This run uses the ASAP7 PDK with modified .lib files. The gates' delay, capacitance and power values were changed, so the results differ from those of the original ASAP7. The other PDK files (.lef, .gds, wire RC) are unchanged.

===== config.mk =====
export PLATFORM = asap7
export DESIGN_NAME = debounce2
export DESIGN_NICKNAME = d
export VERILOG_FILES = /design/src/rtl/debounce2_pkg.sv /design/src/rtl/debounce_ch.sv /design/src/rtl/debounce2.sv
export SDC_FILE = /design/constraint.sdc
export NUM_CORES = 1
export LEC_CHECK = 0
export BUFFER_PORTS_ARGS = -buffer_cell BUFx2_ASAP7_75t_R
export CAP_MARGIN = 25
export CELL_PAD_IN_SITES_DETAIL_PLACEMENT = 0
export CELL_PAD_IN_SITES_GLOBAL_PLACEMENT = 1
export CORE_MARGIN = 0.5
export CORE_UTILIZATION = 39
export CORNER = TC
export DETAILED_ROUTE_END_ITERATION = 10
export GPL_ROUTABILITY_DRIVEN = 0
export PLACE_DENSITY = 0.7
export SLEW_MARGIN = 20
export SYNTH_ARGS = -nofsm -noshare
export SYNTH_HDL_FRONTEND = slang
export SYNTH_SLANG_ARGS = --single-unit
export TC_NLDM_LIB_FILES = /design/modified/asap7sc7p5t_AO_RVT_TT_nldm_211120.lib /design/modified/asap7sc7p5t_INVBUF_RVT_TT_nldm_220122.lib /design/modified/asap7sc7p5t_OA_RVT_TT_nldm_211120.lib /design/modified/asap7sc7p5t_SIMPLE_RVT_TT_nldm_211120.lib /design/modified/asap7sc7p5t_SEQ_RVT_TT_nldm_220123.lib

===== constraint.sdc =====
# times in ps, capacitances in fF
create_clock -name clk -period 570 [get_ports clk]
set_input_delay 142.5 -clock clk [delete_from_list [all_inputs] [get_ports clk]]
set_output_delay 142.5 -clock clk [all_outputs]
set_load 1 [all_outputs]

===== src/rtl/debounce2_pkg.sv =====
// Shared definitions for the two-channel button debouncer (FSM states, default period).
// Latency: n/a (types and constants only).
// Backpressure: n/a.
package debounce2_pkg;

    // Per-channel debounce FSM states
    typedef enum logic [1:0] {
        S_LOW    = 2'd0,
        S_WAIT_H = 2'd1,
        S_HIGH   = 2'd2,
        S_WAIT_L = 2'd3
    } state_t;

    // 20 ms at the 12 MHz board oscillator
    localparam int DEBOUNCE_CYCLES_DEF = 240000;

endpackage


===== src/rtl/debounce_ch.sv =====
// One debounce channel: 2-flop synchronizer, hold counter, 4-state FSM, edge pulses.
// Latency: 2 + DEBOUNCE_CYCLES clk edges from first sample of a clean level change to dout.
// Backpressure: none; free-running, outputs are registered every cycle.
module debounce_ch
    import debounce2_pkg::*;
#(
    parameter int DEBOUNCE_CYCLES = DEBOUNCE_CYCLES_DEF
) (
    input  logic clk,
    input  logic rstn,
    input  logic din,
    output logic dout,
    output logic rise,
    output logic fall
);

    localparam int CNT_W = $clog2(DEBOUNCE_CYCLES);
    localparam logic [CNT_W-1:0] CNT_LAST = CNT_W'(DEBOUNCE_CYCLES - 1);

    logic [1:0]       sync;
    logic [CNT_W-1:0] cnt;
    state_t           state;

    // Bring the asynchronous pin into the clk domain
    always_ff @(posedge clk or negedge rstn) begin
        if (!rstn) begin
            sync <= 2'b00;
        end else begin
            sync <= {sync[0], din};
        end
    end

    // Debounce FSM; the sample that leaves a stable state already counts as the
    // first of the DEBOUNCE_CYCLES agreeing samples, so the wait states start at 1.
    always_ff @(posedge clk or negedge rstn) begin
        if (!rstn) begin
            state <= S_LOW;
            cnt   <= '0;
            dout  <= 1'b0;
            rise  <= 1'b0;
            fall  <= 1'b0;
        end else begin
            rise <= 1'b0;
            fall <= 1'b0;
            case (state)
                S_LOW: begin
                    dout <= 1'b0;
                    cnt  <= '0;
                    if (sync[1]) begin
                        state <= S_WAIT_H;
                        cnt   <= CNT_W'(1);
                    end
                end
                S_WAIT_H: begin
                    if (!sync[1]) begin
                        state <= S_LOW;
                        cnt   <= '0;
                    end else if (cnt == CNT_LAST) begin
                        state <= S_HIGH;
                        cnt   <= '0;
                        dout  <= 1'b1;
                        rise  <= 1'b1;
                    end else begin
                        cnt <= cnt + 1'b1;
                    end
                end
                S_HIGH: begin
                    dout <= 1'b1;
                    cnt  <= '0;
                    if (!sync[1]) begin
                        state <= S_WAIT_L;
                        cnt   <= CNT_W'(1);
                    end
                end
                S_WAIT_L: begin
                    if (sync[1]) begin
                        state <= S_HIGH;
                        cnt   <= '0;
                    end else if (cnt == CNT_LAST) begin
                        state <= S_LOW;
                        cnt   <= '0;
                        dout  <= 1'b0;
                        fall  <= 1'b1;
                    end else begin
                        cnt <= cnt + 1'b1;
                    end
                end
                default: begin
                    state <= S_LOW;
                    cnt   <= '0;
                    dout  <= 1'b0;
                end
            endcase
        end
    end

endmodule


===== src/rtl/debounce2.sv =====
// Two-channel button conditioner feeding gate inputs x0/x1, plus per-channel rise/fall pulses.
// Latency: 2 + DEBOUNCE_CYCLES clk edges; pulses coincide with the x change. Optional macro DEBOUNCE2_TOGGLE_EN.
// Backpressure: none; DEBOUNCE2_TOGGLE_EN makes each debounced rise invert x (falls ignored).
module debounce2
    import debounce2_pkg::*;
#(
    parameter int DEBOUNCE_CYCLES = DEBOUNCE_CYCLES_DEF
) (
    input  logic       clk,
    input  logic       rstn,
    input  logic [1:0] sw,
    output logic       x0,
    output logic       x1,
    output logic [1:0] rise,
    output logic [1:0] fall
);

    logic [1:0] lvl;

    for (genvar i = 0; i < 2; i++) begin : g_ch
        debounce_ch #(
            .DEBOUNCE_CYCLES(DEBOUNCE_CYCLES)
        ) u_ch (
            .clk  (clk),
            .rstn (rstn),
            .din  (sw[i]),
            .dout (lvl[i]),
            .rise (rise[i]),
            .fall (fall[i])
        );
    end

`ifdef DEBOUNCE2_TOGGLE_EN
    logic [1:0] tog;

    // Toggle state absorbs each rise; rise only fires with lvl already 1
    always_ff @(posedge clk or negedge rstn) begin
        if (!rstn) begin
            tog <= 2'b00;
        end else begin
            tog <= tog ^ (rise & lvl);
        end
    end

    // Flip in the same cycle as the rise pulse (both operands are flops)
    assign x0 = tog[0] ^ rise[0];
    assign x1 = tog[1] ^ rise[1];
`else
    assign x0 = lvl[0];
    assign x1 = lvl[1];
`endif

endmodule


===== asap7_excerpts/config.mk =====
# Some lines of asap7/config.mk
# The design's config.mk overrides what is set with ?=.
export DONT_USE_CELLS          = *x1p*_ASAP7* *xp*_ASAP7*
export DONT_USE_CELLS          += SDF* ICG*
export PLACE_DENSITY ?= 0.60
export MIN_ROUTING_LAYER       ?= M2
export MIN_CLK_ROUTING_LAYER   ?= M4
export MAX_ROUTING_LAYER       ?= M7

===== asap7_excerpts/tech.lef =====
# Some lines of asap7/lef/asap7_tech_1x_201209.lef
LAYER M2
  TYPE ROUTING ;
  DIRECTION HORIZONTAL ;
  WIDTH 0.018 ;
  PITCH 0.045 0.036 ;
END M2
LAYER M3
  TYPE ROUTING ;
  DIRECTION VERTICAL ;
  PITCH 0.036 ;
  WIDTH 0.018 ;
END M3
LAYER M4
  TYPE ROUTING ;
  DIRECTION HORIZONTAL ;
  PITCH 0.048 ;
  WIDTH 0.024 ;
END M4
LAYER M5
  TYPE ROUTING ;
  DIRECTION VERTICAL ;
  PITCH 0.048 ;
  WIDTH 0.024 ;
END M5
LAYER M6
  TYPE ROUTING ;
  DIRECTION HORIZONTAL ;
  PITCH 0.064 ;
  WIDTH 0.032 ;
END M6
LAYER M7
  TYPE ROUTING ;
  DIRECTION VERTICAL ;
  PITCH 0.064 ;
  WIDTH 0.032 ;
  TYPE ROUTING ;
  DIRECTION VERTICAL ;
END M7
# Some lines of asap7/lef/asap7sc7p5t_28_R_1x_220121a.lef
SITE asap7sc7p5t
  CLASS CORE ;
  SIZE 0.054 BY 0.270 ;
END asap7sc7p5t

===== asap7_excerpts/setRC.tcl =====
# Some lines of asap7/setRC.tcl
# kohm/um and fF/um, for estimates until the routed wires are extracted.
set_layer_rc -layer M2 -resistance 4.62311E-02 -capacitance 1.84542E-01
set_layer_rc -layer M3 -resistance 3.63251E-02 -capacitance 1.53955E-01
set_layer_rc -layer M4 -resistance 2.03083E-02 -capacitance 1.89434E-01
set_layer_rc -layer M5 -resistance 1.93005E-02 -capacitance 1.71593E-01
set_layer_rc -layer M6 -resistance 1.18619E-02 -capacitance 1.76146E-01
set_layer_rc -layer M7 -resistance 1.25311E-02 -capacitance 1.47030E-01
set_wire_rc -signal -resistance 3.23151E-02 -capacitance 1.73323E-01
set_wire_rc -clock -resistance 5.13971E-02 -capacitance 1.44549E-01

===== asap7_excerpts/modified/cells.lib =====
/* modified .lib: these are not the original PDK's values */
/* An excerpt, not the whole library; the values are the modified ones that the flow read. Cells:
   for some kinds of gate, the type with the most total area after synthesis of the first run. Some
   cells of the worst setup path after layout of the first run are included. Delay tables are given
   for some arcs of that path, cut to the rows and columns near its slews and loads. Further tables
   are examples, with their first few index points only. All files have the units and conditions of
   the first. Everything else is left out. */
/* /design/modified/asap7sc7p5t_AO_RVT_TT_nldm_211120.lib (modified) */
library (asap7sc7p5t_AO_RVT_TT_nldm_211120) {
  delay_model : table_lookup;
  capacitive_load_unit (1,ff);
  leakage_power_unit : "1pW";
  time_unit : "1ps";
  voltage_unit : "1V";
  nom_voltage : 0.7;
  lu_table_template (delay_template_7x7_x1) {
    variable_1 : input_net_transition;
    variable_2 : total_output_net_capacitance;
  }
  cell (AO21x1_ASAP7_75t_R) {
    area : 0.08748;
    leakage_power () {
      value : 110.413;
    }
    pin (Y) {
      direction : output;
      function : "(A1 * A2) + (B)";
      max_capacitance : 46.08;
      timing () {
        related_pin : "A1";
        timing_sense : positive_unate;
        timing_type : combinational;
        cell_rise (delay_template_7x7_x1) {
          index_1 ("5, 10");
          index_2 ("0.72, 1.44");
          values ( \
            "11.7799, 14.092", \
            "12.5627, 14.8737" \
          );
        }
      }
    }
    pin (A1) {
      direction : input;
      capacitance : 0.817357;
      rise_capacitance : 0.817357;
      fall_capacitance : 0.804794;
    }
    pin (A2) {
      direction : input;
      capacitance : 0.837929;
      rise_capacitance : 0.837929;
      fall_capacitance : 0.837327;
    }
    pin (B) {
      direction : input;
      capacitance : 0.838983;
      rise_capacitance : 0.82983;
      fall_capacitance : 0.838983;
    }
  }
}
/* /design/modified/asap7sc7p5t_INVBUF_RVT_TT_nldm_220122.lib (modified) */
library (asap7sc7p5t_INVBUF_RVT_TT_nldm_211120) {
  lu_table_template (delay_template_7x7_x1) {
    variable_1 : input_net_transition;
    variable_2 : total_output_net_capacitance;
  }
  cell (BUFx2_ASAP7_75t_R) {
    area : 0.0729;
    leakage_power () {
      value : 115.962;
    }
    pin (Y) {
      direction : output;
      function : "A";
      max_capacitance : 92.16;
      timing () {
        related_pin : "A";
        timing_sense : positive_unate;
        timing_type : combinational;
        cell_rise (delay_template_7x7_x1) {
          index_1 ("10, 20");
          index_2 ("1.44, 2.88, 5.76");
          values ( \
            "22.5365, 26.4457, 33.7733", \
            "26.4272, 30.3628, 37.5268" \
          );
        }
      }
    }
    pin (A) {
      direction : input;
      capacitance : 0.790733;
      rise_capacitance : 0.790733;
      fall_capacitance : 0.79066;
    }
  }
  cell (INVx1_ASAP7_75t_R) {
    area : 0.04374;
    leakage_power () {
      value : 52.182;
    }
    pin (Y) {
      direction : output;
      function : "!A";
      max_capacitance : 46.08;
      timing () {
        related_pin : "A";
        timing_sense : negative_unate;
        timing_type : combinational;
        cell_rise (delay_template_7x7_x1) {
          index_1 ("20, 40, 80");
          index_2 ("0.72, 1.44");
          values ( \
            "11.941, 15.7267", \
            "16.1606, 21.3196", \
            "21.7163, 28.967" \
          );
        }
      }
    }
    pin (A) {
      direction : input;
      capacitance : 0.619928;
      rise_capacitance : 0.619928;
      fall_capacitance : 0.619647;
    }
  }
}
/* /design/modified/asap7sc7p5t_OA_RVT_TT_nldm_211120.lib (modified) */
library (asap7sc7p5t_OA_RVT_TT_nldm_211120) {
  lu_table_template (delay_template_7x7_x1) {
    variable_1 : input_net_transition;
    variable_2 : total_output_net_capacitance;
  }
  cell (OAI21x1_ASAP7_75t_R) {
    area : 0.11664;
    leakage_power () {
      value : 147.089;
    }
    pin (Y) {
      direction : output;
      function : "(!A1 * !A2) + (!B)";
      max_capacitance : 46.08;
      timing () {
        related_pin : "A1";
        timing_sense : negative_unate;
        timing_type : combinational;
        cell_rise (delay_template_7x7_x1) {
          index_1 ("5, 10");
          index_2 ("0.72, 1.44, 2.88");
          values ( \
            "10.7449, 13.7087, 19.5907", \
            "12.3225, 15.3161, 21.2352" \
          );
        }
      }
    }
    pin (A1) {
      direction : input;
      capacitance : 1.16802;
      rise_capacitance : 1.16802;
      fall_capacitance : 1.1519;
    }
    pin (A2) {
      direction : input;
      capacitance : 1.00012;
      rise_capacitance : 1.00012;
      fall_capacitance : 1.00004;
    }
    pin (B) {
      direction : input;
      capacitance : 1.31322;
      rise_capacitance : 1.31098;
      fall_capacitance : 1.31322;
    }
  }
}
/* /design/modified/asap7sc7p5t_SIMPLE_RVT_TT_nldm_211120.lib (modified) */
library (asap7sc7p5t_SIMPLE_RVT_TT_nldm_211120) {
  lu_table_template (delay_template_7x7_x1) {
    variable_1 : input_net_transition;
    variable_2 : total_output_net_capacitance;
  }
  power_lut_template (power_template_7x7_x1) {
    variable_1 : input_transition_time;
    variable_2 : total_output_net_capacitance;
  }
  cell (AND3x1_ASAP7_75t_R) {
    area : 0.08748;
    leakage_power () {
      value : 143.079;
    }
    pin (Y) {
      direction : output;
      function : "(A * B * C)";
      max_capacitance : 46.08;
      timing () {
        related_pin : "A";
        timing_sense : positive_unate;
        timing_type : combinational;
        cell_rise (delay_template_7x7_x1) {
          index_1 ("5, 10");
          index_2 ("0.72, 1.44");
          values ( \
            "21.4651, 25.1719", \
            "22.735, 26.4881" \
          );
        }
      }
      internal_power () {
        related_pin : "C";
        rise_power (power_template_7x7_x1) {
          index_1 ("5, 10");
          index_2 ("0.72, 1.44");
          values ( \
            "0.110572, 0.115396", \
            "0.106936, 0.111538" \
          );
        }
      }
    }
    pin (A) {
      direction : input;
      capacitance : 0.62514;
      rise_capacitance : 0.624448;
      fall_capacitance : 0.62514;
    }
    pin (B) {
      direction : input;
      capacitance : 0.586196;
      rise_capacitance : 0.586196;
      fall_capacitance : 0.573567;
    }
    pin (C) {
      direction : input;
      capacitance : 0.585427;
      rise_capacitance : 0.585427;
      fall_capacitance : 0.571634;
    }
  }
  cell (NAND2x1_ASAP7_75t_R) {
    area : 0.08748;
    leakage_power () {
      value : 149.626;
    }
    pin (Y) {
      direction : output;
      function : "(!A) + (!B)";
      max_capacitance : 46.08;
      timing () {
        related_pin : "A";
        timing_sense : negative_unate;
        timing_type : combinational;
        cell_rise (delay_template_7x7_x1) {
          index_1 ("5, 10");
          index_2 ("0.72, 1.44");
          values ( \
            "8.09414, 10.4062", \
            "9.43215, 11.8201" \
          );
        }
      }
      internal_power () {
        related_pin : "B";
        rise_power (power_template_7x7_x1) {
          index_1 ("5, 10");
          index_2 ("0.72, 1.44, 2.88");
          values ( \
            "0.199712, 0.207656, 0.214091", \
            "0.191855, 0.198079, 0.205279" \
          );
        }
      }
    }
    pin (A) {
      direction : input;
      capacitance : 1.21793;
      rise_capacitance : 1.21793;
      fall_capacitance : 1.17338;
    }
    pin (B) {
      direction : input;
      capacitance : 1.21811;
      rise_capacitance : 1.21628;
      fall_capacitance : 1.21811;
    }
  }
  cell (NOR2x1_ASAP7_75t_R) {
    area : 0.08748;
    leakage_power () {
      value : 99.296;
    }
    pin (Y) {
      direction : output;
      function : "(!A * !B)";
      max_capacitance : 46.08;
      timing () {
        related_pin : "A";
        timing_sense : negative_unate;
        timing_type : combinational;
        cell_rise (delay_template_7x7_x1) {
          index_1 ("5, 10");
          index_2 ("0.72, 1.44, 2.88");
          values ( \
            "10.4457, 13.6034, 19.8241", \
            "12.138, 15.3206, 21.5736" \
          );
        }
      }
    }
    pin (A) {
      direction : input;
      capacitance : 1.33181;
      rise_capacitance : 1.28178;
      fall_capacitance : 1.33181;
    }
    pin (B) {
      direction : input;
      capacitance : 1.35285;
      rise_capacitance : 1.35285;
      fall_capacitance : 1.34956;
    }
  }
  cell (OR4x1_ASAP7_75t_R) {
    area : 0.10206;
    leakage_power () {
      value : 153.671;
    }
    pin (Y) {
      direction : output;
      function : "(A) + (B) + (C) + (D)";
      max_capacitance : 46.08;
      timing () {
        related_pin : "A";
        timing_sense : positive_unate;
        timing_type : combinational;
        cell_rise (delay_template_7x7_x1) {
          index_1 ("5, 10, 20");
          index_2 ("0.72, 1.44");
          values ( \
            "10.6622, 13.0841", \
            "12.0012, 14.4117", \
            "14.304, 16.7158" \
          );
        }
      }
    }
    pin (A) {
      direction : input;
      capacitance : 0.745219;
      rise_capacitance : 0.745219;
      fall_capacitance : 0.740622;
    }
    pin (B) {
      direction : input;
      capacitance : 0.689819;
      rise_capacitance : 0.676343;
      fall_capacitance : 0.689819;
    }
    pin (C) {
      direction : input;
      capacitance : 0.684721;
      rise_capacitance : 0.671286;
      fall_capacitance : 0.684721;
    }
    pin (D) {
      direction : input;
      capacitance : 0.70904;
      rise_capacitance : 0.69349;
      fall_capacitance : 0.70904;
    }
  }
  cell (TIEHIx1_ASAP7_75t_R) {
    area : 0.04374;
    leakage_power () {
      value : 0.99959;
    }
    pin (H) {
      direction : output;
      function : "1";
    }
  }
  cell (XOR2x2_ASAP7_75t_R) {
    area : 0.16038;
    leakage_power () {
      value : 220.151;
    }
    pin (Y) {
      direction : output;
      function : "(A * !B) + (!A * B)";
      max_capacitance : 92.16;
      timing () {
        related_pin : "A";
        timing_sense : positive_unate;
        timing_type : combinational;
        when : "!B";
        cell_rise (delay_template_7x7_x1) {
          index_1 ("5, 10");
          index_2 ("1.44, 2.88, 5.76");
          values ( \
            "21.0536, 24.6241, 30.7435", \
            "22.1561, 25.7242, 31.8435" \
          );
        }
      }
    }
    pin (A) {
      direction : input;
      capacitance : 0.994504;
      rise_capacitance : 0.906279;
      fall_capacitance : 0.994504;
    }
    pin (B) {
      direction : input;
      capacitance : 1.04979;
      rise_capacitance : 1.04979;
      fall_capacitance : 1.04148;
    }
  }
}
/* /design/modified/asap7sc7p5t_SEQ_RVT_TT_nldm_220123.lib (modified) */
library (asap7sc7p5t_SEQ_RVT_TT_nldm_220123) {
  lu_table_template (delay_template_7x7) {
    variable_1 : input_net_transition;
    variable_2 : total_output_net_capacitance;
  }
  power_lut_template (passive_power_template_7x1) {
    variable_1 : input_transition_time;
  }
  cell (DFFASRHQNx1_ASAP7_75t_R) {
    area : 0.37908;
    leakage_power () {
      value : 453.031;
    }
    pin (QN) {
      direction : output;
      function : "IQN";
      max_capacitance : 46.08;
      timing () {
        related_pin : "CLK";
        timing_sense : non_unate;
        timing_type : rising_edge;
        cell_fall (delay_template_7x7) {
          index_1 ("20, 40, 80");
          index_2 ("1.44, 2.88");
          values ( \
            "62.5847, 71.5831", \
            "68.1931, 77.1942", \
            "76.3291, 85.3328" \
          );
        }
      }
    }
    pin (CLK) {
      direction : input;
      capacitance : 0.495302;
      rise_capacitance : 0.495302;
      fall_capacitance : 0.493373;
      internal_power () {
        when : "(!D * !RESETN * !SETN * !QN)";
        rise_power (passive_power_template_7x1) {
          index_1 ("5, 10, 20");
          values ( \
            "0.226962, 0.224492, 0.220344" \
          );
        }
      }
    }
    pin (D) {
      direction : input;
      capacitance : 0.600997;
      rise_capacitance : 0.600997;
      fall_capacitance : 0.597868;
    }
    pin (RESETN) {
      direction : input;
      capacitance : 0.791575;
      rise_capacitance : 0.791575;
      fall_capacitance : 0.788937;
    }
    pin (SETN) {
      direction : input;
      capacitance : 1.15501;
      rise_capacitance : 1.15265;
      fall_capacitance : 1.15501;
    }
    ff (IQN,IQNN) {
      clear : "!SETN";
      clocked_on : "CLK";
      next_state : "!D";
      preset : "!RESETN";
    }
  }
}

(results with the modified .lib)
=== The excerpt's cells in the synthesized netlist of the first run ===
{| class="wikitable"
|+ Instances and area
! library cell !! count !! area (µm²)
|-
| DFFASRHQNx1 || 50 || 18.954
|-
| AND3x1 || 30 || 2.624
|-
| NAND2x1 || 25 || 2.187
|-
| OR4x1 || 16 || 1.633
|-
| XOR2x2 || 7 || 1.123
|-
| INVx1 || 24 || 1.050
|-
| OAI21x1 || 4 || 0.467
|-
| AO21x1 || 4 || 0.350
|-
| NOR2x1 || 4 || 0.350
|-
| BUFx2 || 4 || 0.292
|-
| TIEHIx1 || 1 || 0.044
|-
| other types (20) || 59 || 7.144
|-
| all cells || 228 || 36.217
|}

=== Worst setup path after layout of the first run, arc by arc ===
With extracted wires. A load is pins plus wire; the timer also models wire resistance, so a delay can differ from the table's value at that load.

* Path kind: reg-to-output
* Clock arrival at the launching flip-flop: 74.1 ps

{| class="wikitable"
|+ Arcs
! library cell !! arc !! edge in and out !! wire delay to the input (ps) !! input transition (ps) !! load capacitance (fF) !! arc delay (ps)
|-
| DFFASRHQNx1 || CLK -> QN || rise -> fall || 0.0 || 54.1 || 1.81 || 73.4
|-
| INVx1 || A -> Y || fall -> rise || 0.1 || 30.6 || 0.81 || 14.7
|-
| BUFx2 || A -> Y || rise -> rise || 0.0 || 16.0 || 1.12 || 24.0
|}

* Arrival: 186.4 ps
* Required time: 427.5 ps
* Path slack: 241.1 ps

(results with the modified .lib)
==> impl_metrics.json, run 1 <==
{
  "max-slew-margin-rel": 0.4324,
  "period_share": 0.5770,
  "ys_seq_elements": 50,
  "cts.sinks": 50,
  "dr.pass1.iters": 2,
  "whs_path_depth": 1,
  "ys_types": 31,
  "period_needed_ps": 328.9,
  "synth.most_common_cell": "DFFASRHQNx1",
  "critPathLaunchType": "flop",
  "setup_slack_ps": 241.1,
  "reg2reg_slack_ps": 257,
  "wirelength_um": 516,
  "hold_class": "flop to flop",
  "end_kind": "output port",
  "reg2reg_from": "g_ch[0].u_ch.cnt[0]",
  "status": "finished clean",
  "drt_iter0_drc": 54,
  "cap_violations": 0,
  "worstPathArrival_ps": 186,
  "reg2reg_to": "g_ch[0].u_ch.cnt[13]",
  "worst-setup-path-type": "flop to output port",
  "insertion_delay_ps": 74,
  "clk_path_buf_depth": 2,
  "path_cells": "INVx1, BUFx2",
  "hpwl_um": 360.8,
  "syn_area_per_cell_um2": 0.1588,
  "p_per_area_mw_per_mm2": 2804,
  "timing.final.hold_violations": 0,
  "hp-start": "g_ch[0].u_ch.sync[0]",
  "synth-main-ff-cell": "DFFASRHQNx1",
  "final_cell_area_um2": 40.84,
  "min_to": "g_ch[0].u_ch.sync[1]",
  "ant_nets": 0,
  "via_per_inst": 6.031,
  "numPortBuffers": 9,
  "p_leak_nw": 35.70,
  "max_stage_delay_ps": 73,
  "ir_drop_mv": 1.290,
  "placed_area_um2": 40.18,
  "slew_violations": 0,
  "yosys.area.top_type": "DFFASRHQNx1",
  "wl_per_cell_um": 1.445,
  "critPathMaxFanout": 3,
  "critPathLaunch": "g_ch[1].u_ch.dout",
  "reg2regPathDepth": 5,
  "htreeDepth": 2,
  "antennaDiodeCount": 0,
  "async_flop_share": 1.000,
  "die_x_um": 10.64,
  "ctsResizeCount": 0,
  "root_buffer": "BUFx2",
  "syn_area_um2": 36.22,
  "whs_ps": 44.82,
  "clock_skew_ps": 7.576,
  "die-area_um2": 113.1,
  "cts.clk_slew.worst_paths_ps": 54,
  "area_growth_syn_to_layout_pct": 12.76,
  "cts_hold_buf": 0,
  "pre_cts_ws_ps": 266.7,
  "vias": 2153,
  "cts_tree": "done",
  "setup_viol": 0,
  "track_usage": 0.06043,
  "coreArea_um2": 90.32,
  "fp.dieH_um": 10.64,
  "gr-total-overflow": 0,
  "yosys_warnings": 1,
  "drc": 0,
  "rsz0062_at_grt": "false",
  "synth-seq-area-share": 0.5233,
  "synth_common_cells": "50 x DFFASRHQNx1, 30 x AND3x1, 25 x NAND2x1",
  "report.power.total_w": 0.0001145,
  "nets": 290,
  "start_util": 0.4010,
  "numCtsBuffers": 5,
  "synth_top_area_frac": 0.5233,
  "grt_pass1_wl_um": 878,
  "grt_max_degree": 33,
  "grt_pass1_vias": 1932,
  "fin_tns_setup_ps": 0,
  "worstMarginPinSlew_ps": 181.6,
  "ios": 10,
  "required_ps": 428,
  "yosys-top-cells-area": "DFFASRHQNx1 52%, AND3x1 7.2%, NAND2x1 6.0%, OR4x1 4.5%, XOR2x2 3.1%",
  "slowest_stage": "DFFASRHQNx1",
  "cts_setup_buffers": 0,
  "drive_gt1_frac": 0.1986,
  "netlist_instances": 228,
  "num_rows": 35,
  "max_freq_mhz": 3041
}
-- routing by layer --
| metal | vias to the layer above | track usage | wire length, um | share of wire |
|---|---|---|---|---|
| M1 | 830 | - | - | - |
| M4 | 12 | 0.01699 | 27 | 0.052 |
| M7 | - | 0 | 0 | 0 |
| M5 | 0 | 0.01609 | 11 | 0.021 |
| M3 | 84 | 0.1134 | 241 | 0.47 |
| M6 | 0 | 0 | 0 | 0 |
| M2 | 1227 | 0.1520 | 235 | 0.46 |
-- stage by stage --
step           std cells  utilization
2_1_floorplan        277            -
3_3_place_gp         349       0.4449
3_5_place_dp         349       0.4449
4_1_cts              357       0.4521
5_1_grt              357       0.4521
6_report             357       0.4521
-- logic make-up after synthesis --
kind of cell              synth area share
AOI/OAI and AO/OA                  0.04791
buffers and inverters              0.05556
DFF                                 0.5233
xor gates and xnor gates           0.04469
other                             0.001208
and+or+nand+nor                     0.3273
-- layout make-up --
type | instances | area (um2)
fillers | 465 | 49.48
flip-flops and latches | 50 | 18.95
multi-input cells | 145 | 15.21
tie cells | 50 | 2.187
well taps | 70 | 2.041
inverters | 24 | 1.050
repair buffers | 10 | 0.7436
clock buffers | 6 | 0.5686
clock inverters | 2 | 0.08748
-- registers in the layout (all words and copies together) (netlist names) --
signal,count
g_ch.u_ch.rise,2
g_ch.u_ch.dout,2
g_ch.u_ch.fall,2
g_ch.u_ch.sync,4
g_ch.u_ch.cnt,36
g_ch.u_ch.state,4
-- how the worst max path moves through the flow --
stage	to	slack, ps
final	x1	241
after global placement	g_ch[0].u_ch.cnt[7]	269
after detailed placement	g_ch[0].u_ch.cnt[13]	267
after floorplan	g_ch[0].u_ch.cnt[14]	271
after global routing	x1	230
after CTS	x1	238
-- critical path, delay by kind of cell (launching register included) --
kind     cells  cell delay, ps
buf+inv      2              39
flops        1              73
-- where the power goes --
part           internal (W)  switching [W]
logic            0.00000370     0.00000807
clock network     0.0000141      0.0000343
registers         0.0000524     0.00000196
total             0.0000701      0.0000443
-- placed cells by master (no fill, tap or decap), drive strengths merged, types with 4 or more instances in the layout --
| cell type | n |
|---|---|
| NAND2 | 25 |
| TIEHI | 50 |
| BUF | 16 |
| OR4 | 17 |
| OR2 | 7 |
| OAI21 | 4 |
| XOR2 | 7 |
| DFFASRHQN | 50 |
| OR3 | 11 |
| NOR2 | 4 |
| AND2 | 14 |
| INV | 26 |
| AND3 | 35 |
| AO21 | 4 |
(Power assumes the default switching activity.)
==> inputs of run 2 (changes only) <==
==> constraint.sdc (replaced) <==
# times in ps, capacitances in fF
create_clock -name clk -period 330 [get_ports clk]
set_input_delay 82.5 -clock clk [delete_from_list [all_inputs] [get_ports clk]]
set_output_delay 82.5 -clock clk [all_outputs]
set_load 1 [all_outputs]
(results with the modified .lib)
==> impl_metrics.json, run 2 (synthesized netlist as in run 1, its figures left out) <==
{
  "ir_drop_mv": 1.973,
  "hpwl_um": 370.2,
  "max-slew-margin-rel": 0.7183,
  "p_per_area_mw_per_mm2": 4942,
  "reg2regPathDepth": 5,
  "track_usage": 0.05936,
  "drive_gt1_frac": 0.2192,
  "m4_length_um": 25,
  "drt-m2-wl_um": 225,
  "insertion_delay_ps": 74,
  "grt_pass1_wl_um": 869,
  "pre_cts_ws_ps": 29.63,
  "grt_pass1_vias": 1988,
  "die-area_um2": 113.1,
  "status": "finished clean",
  "nets": 295,
  "grt_max_degree": 39,
  "hold_class": "input pin to asynchronous set/reset pin",
  "clk_path_buf_depth": 2,
  "ios": 10,
  "critPathLaunchType": "flop",
  "dr.pass1.iters": 2,
  "p_leak_nw": 36.34,
  "wirelength_um": 521,
  "area_growth_syn_to_layout_pct": 14.21,
  "num_rows": 35,
  "root_buffer": "BUFx2",
  "start_util": 0.4010,
  "required_ps": 387,
  "worst-setup-path-type": "flop to flop",
  "slew_violations": 0,
  "ant_nets": 0,
  "period_needed_ps": 308.4,
  "die_x_um": 10.64,
  "setup_viol": 0,
  "vias": 2165,
  "reg_top3": "g_ch.u_ch.cnt x36, g_ch.u_ch.state x4, g_ch.u_ch.sync x4",
  "reg2reg_slack_ps": 22,
  "fin_tns_setup_ps": 0,
  "timing.final.hold_violations": 0,
  "drc": 0,
  "fp.dieH_um": 10.64,
  "gr-total-overflow": 0,
  "whs_ps": 10.12,
  "setup_slack_ps": 21.63,
  "cts_tree": "done",
  "numCtsBuffers": 5,
  "clock_skew_ps": 8.243,
  "critPathMaxFanout": 18,
  "coreArea_um2": 90.32,
  "cap_violations": 0,
  "cts.sinks": 50,
  "reg2reg_from": "g_ch[0].u_ch.cnt[1]",
  "htreeDepth": 2,
  "place_inst": 352,
  "rsz0062_at_grt": "false",
  "wl_m3_um": 259,
  "end_kind": "flop",
  "max_freq_mhz": 3243,
  "largest_register": "g_ch.u_ch.cnt",
  "wl_per_cell_um": 1.439,
  "antennaDiodeCount": 0,
  "reg2reg_to": "g_ch[0].u_ch.cnt[9]",
  "worstPathArrival_ps": 366,
  "largest_reg_flops": 36,
  "cts.clk_slew.worst_paths_ps": 55,
  "worstMarginPinSlew_ps": 90.15,
  "via_per_inst": 5.981,
  "numPortBuffers": 9,
  "fin_util": 0.4580,
  "period_share": 0.9344,
  "fin_cells": 362,
  "drt_iter0_drc": 31,
  "final_cell_mix": "50 x DFFASRHQNx1, 50 x TIEHIx1, 30 x AND3x1"
}
[run 2: cell count changes in the layout (fill, tap and decap cells not counted)]
| cell | previous run | this run |
|---|---|---|
| INVx1 | 26 | 24 |
| BUFx2 | 14 | 16 |
| BUFx3 | 1 | 3 |
| BUFx5 | 0 | 3 |
| BUFx10 | 1 | 0 |
| BUFx6f | 0 | 1 |
[run 2: area by class of cell]
type,instances,area [um2]
sequential,50,18.95
fill,466,48.96
inverter,24,1.050
clock buffer,8,0.7144
tap,70,2.041
multi-input combinational,145,15.21
tie,50,2.187
timing repair buffer,15,1.210
[run 2: routing by layer]
layer  track usage  up-vias  part of all wire
M2          0.1400     1247              0.43
M4         0.01807       13             0.048
M6               0        0                 0
M5         0.01385        0             0.017
M3          0.1189       65              0.50
M1               -      840                 -
M7               0        -                 0
[run 2: worst max-delay path by stage]
| stage | startpoint | endpoint | slack, ps | depth (start not counted) |
|---|---|---|---|---|
| final | g_ch[0].u_ch.cnt[1] | g_ch[0].u_ch.cnt[9] | 22 | 5 |
| after floorplan | g_ch[0].u_ch.cnt[0] | g_ch[0].u_ch.cnt[14] | 31 | 6 |
| after global placement | g_ch[0].u_ch.cnt[1] | g_ch[0].u_ch.cnt[14] | 35 | 5 |
| after global routing | g_ch[0].u_ch.cnt[1] | g_ch[0].u_ch.cnt[9] | 14 | 5 |
| after CTS | g_ch[0].u_ch.cnt[1] | g_ch[0].u_ch.cnt[9] | 21 | 5 |
| after detailed placement | g_ch[0].u_ch.cnt[1] | g_ch[0].u_ch.cnt[9] | 30 | 5 |
[run 2: where the power goes]
| group | total (W) | internal (W) | leakage, nW | switching, W |
|---|---|---|---|---|
| Sequential | 0.0000933 | 0.0000904 | 11.6 | 0.00000282 |
| Clock | 0.0000888 | 0.0000295 | 0.681 | 0.0000593 |
| Combinational | 0.0000223 | 0.00000734 | 24.1 | 0.0000150 |
| Total | 0.000204 | 0.000127 | 36.3 | 0.0000771 |
[run 2: critical path, stage by stage (launching register included)]
cell and delay, ps:
DFFASRHQNx1 81, OR5x1 46, NOR3x1 34, NAND3x1 21, AND3x2 66, AND3x1 39
[run 2: what timing repair did]
action                                 4_1_cts  5_1_grt
gates resized for setup                      0        0
setup buffers                                0        0
hold buffers                                 2        0
endpoints found under the hold margin        2        0
[run 2: stage by stage]
stage / cell area, um2 / power [W]
floorplan: 38.36 / 0.0001133
global placement: 40.50 / 0.0001188
detailed placement: 40.50 / 0.0001189
CTS: 41.36 / 0.0002063
global route: 41.36 / 0.0002134
finish: 41.36 / 0.0002044
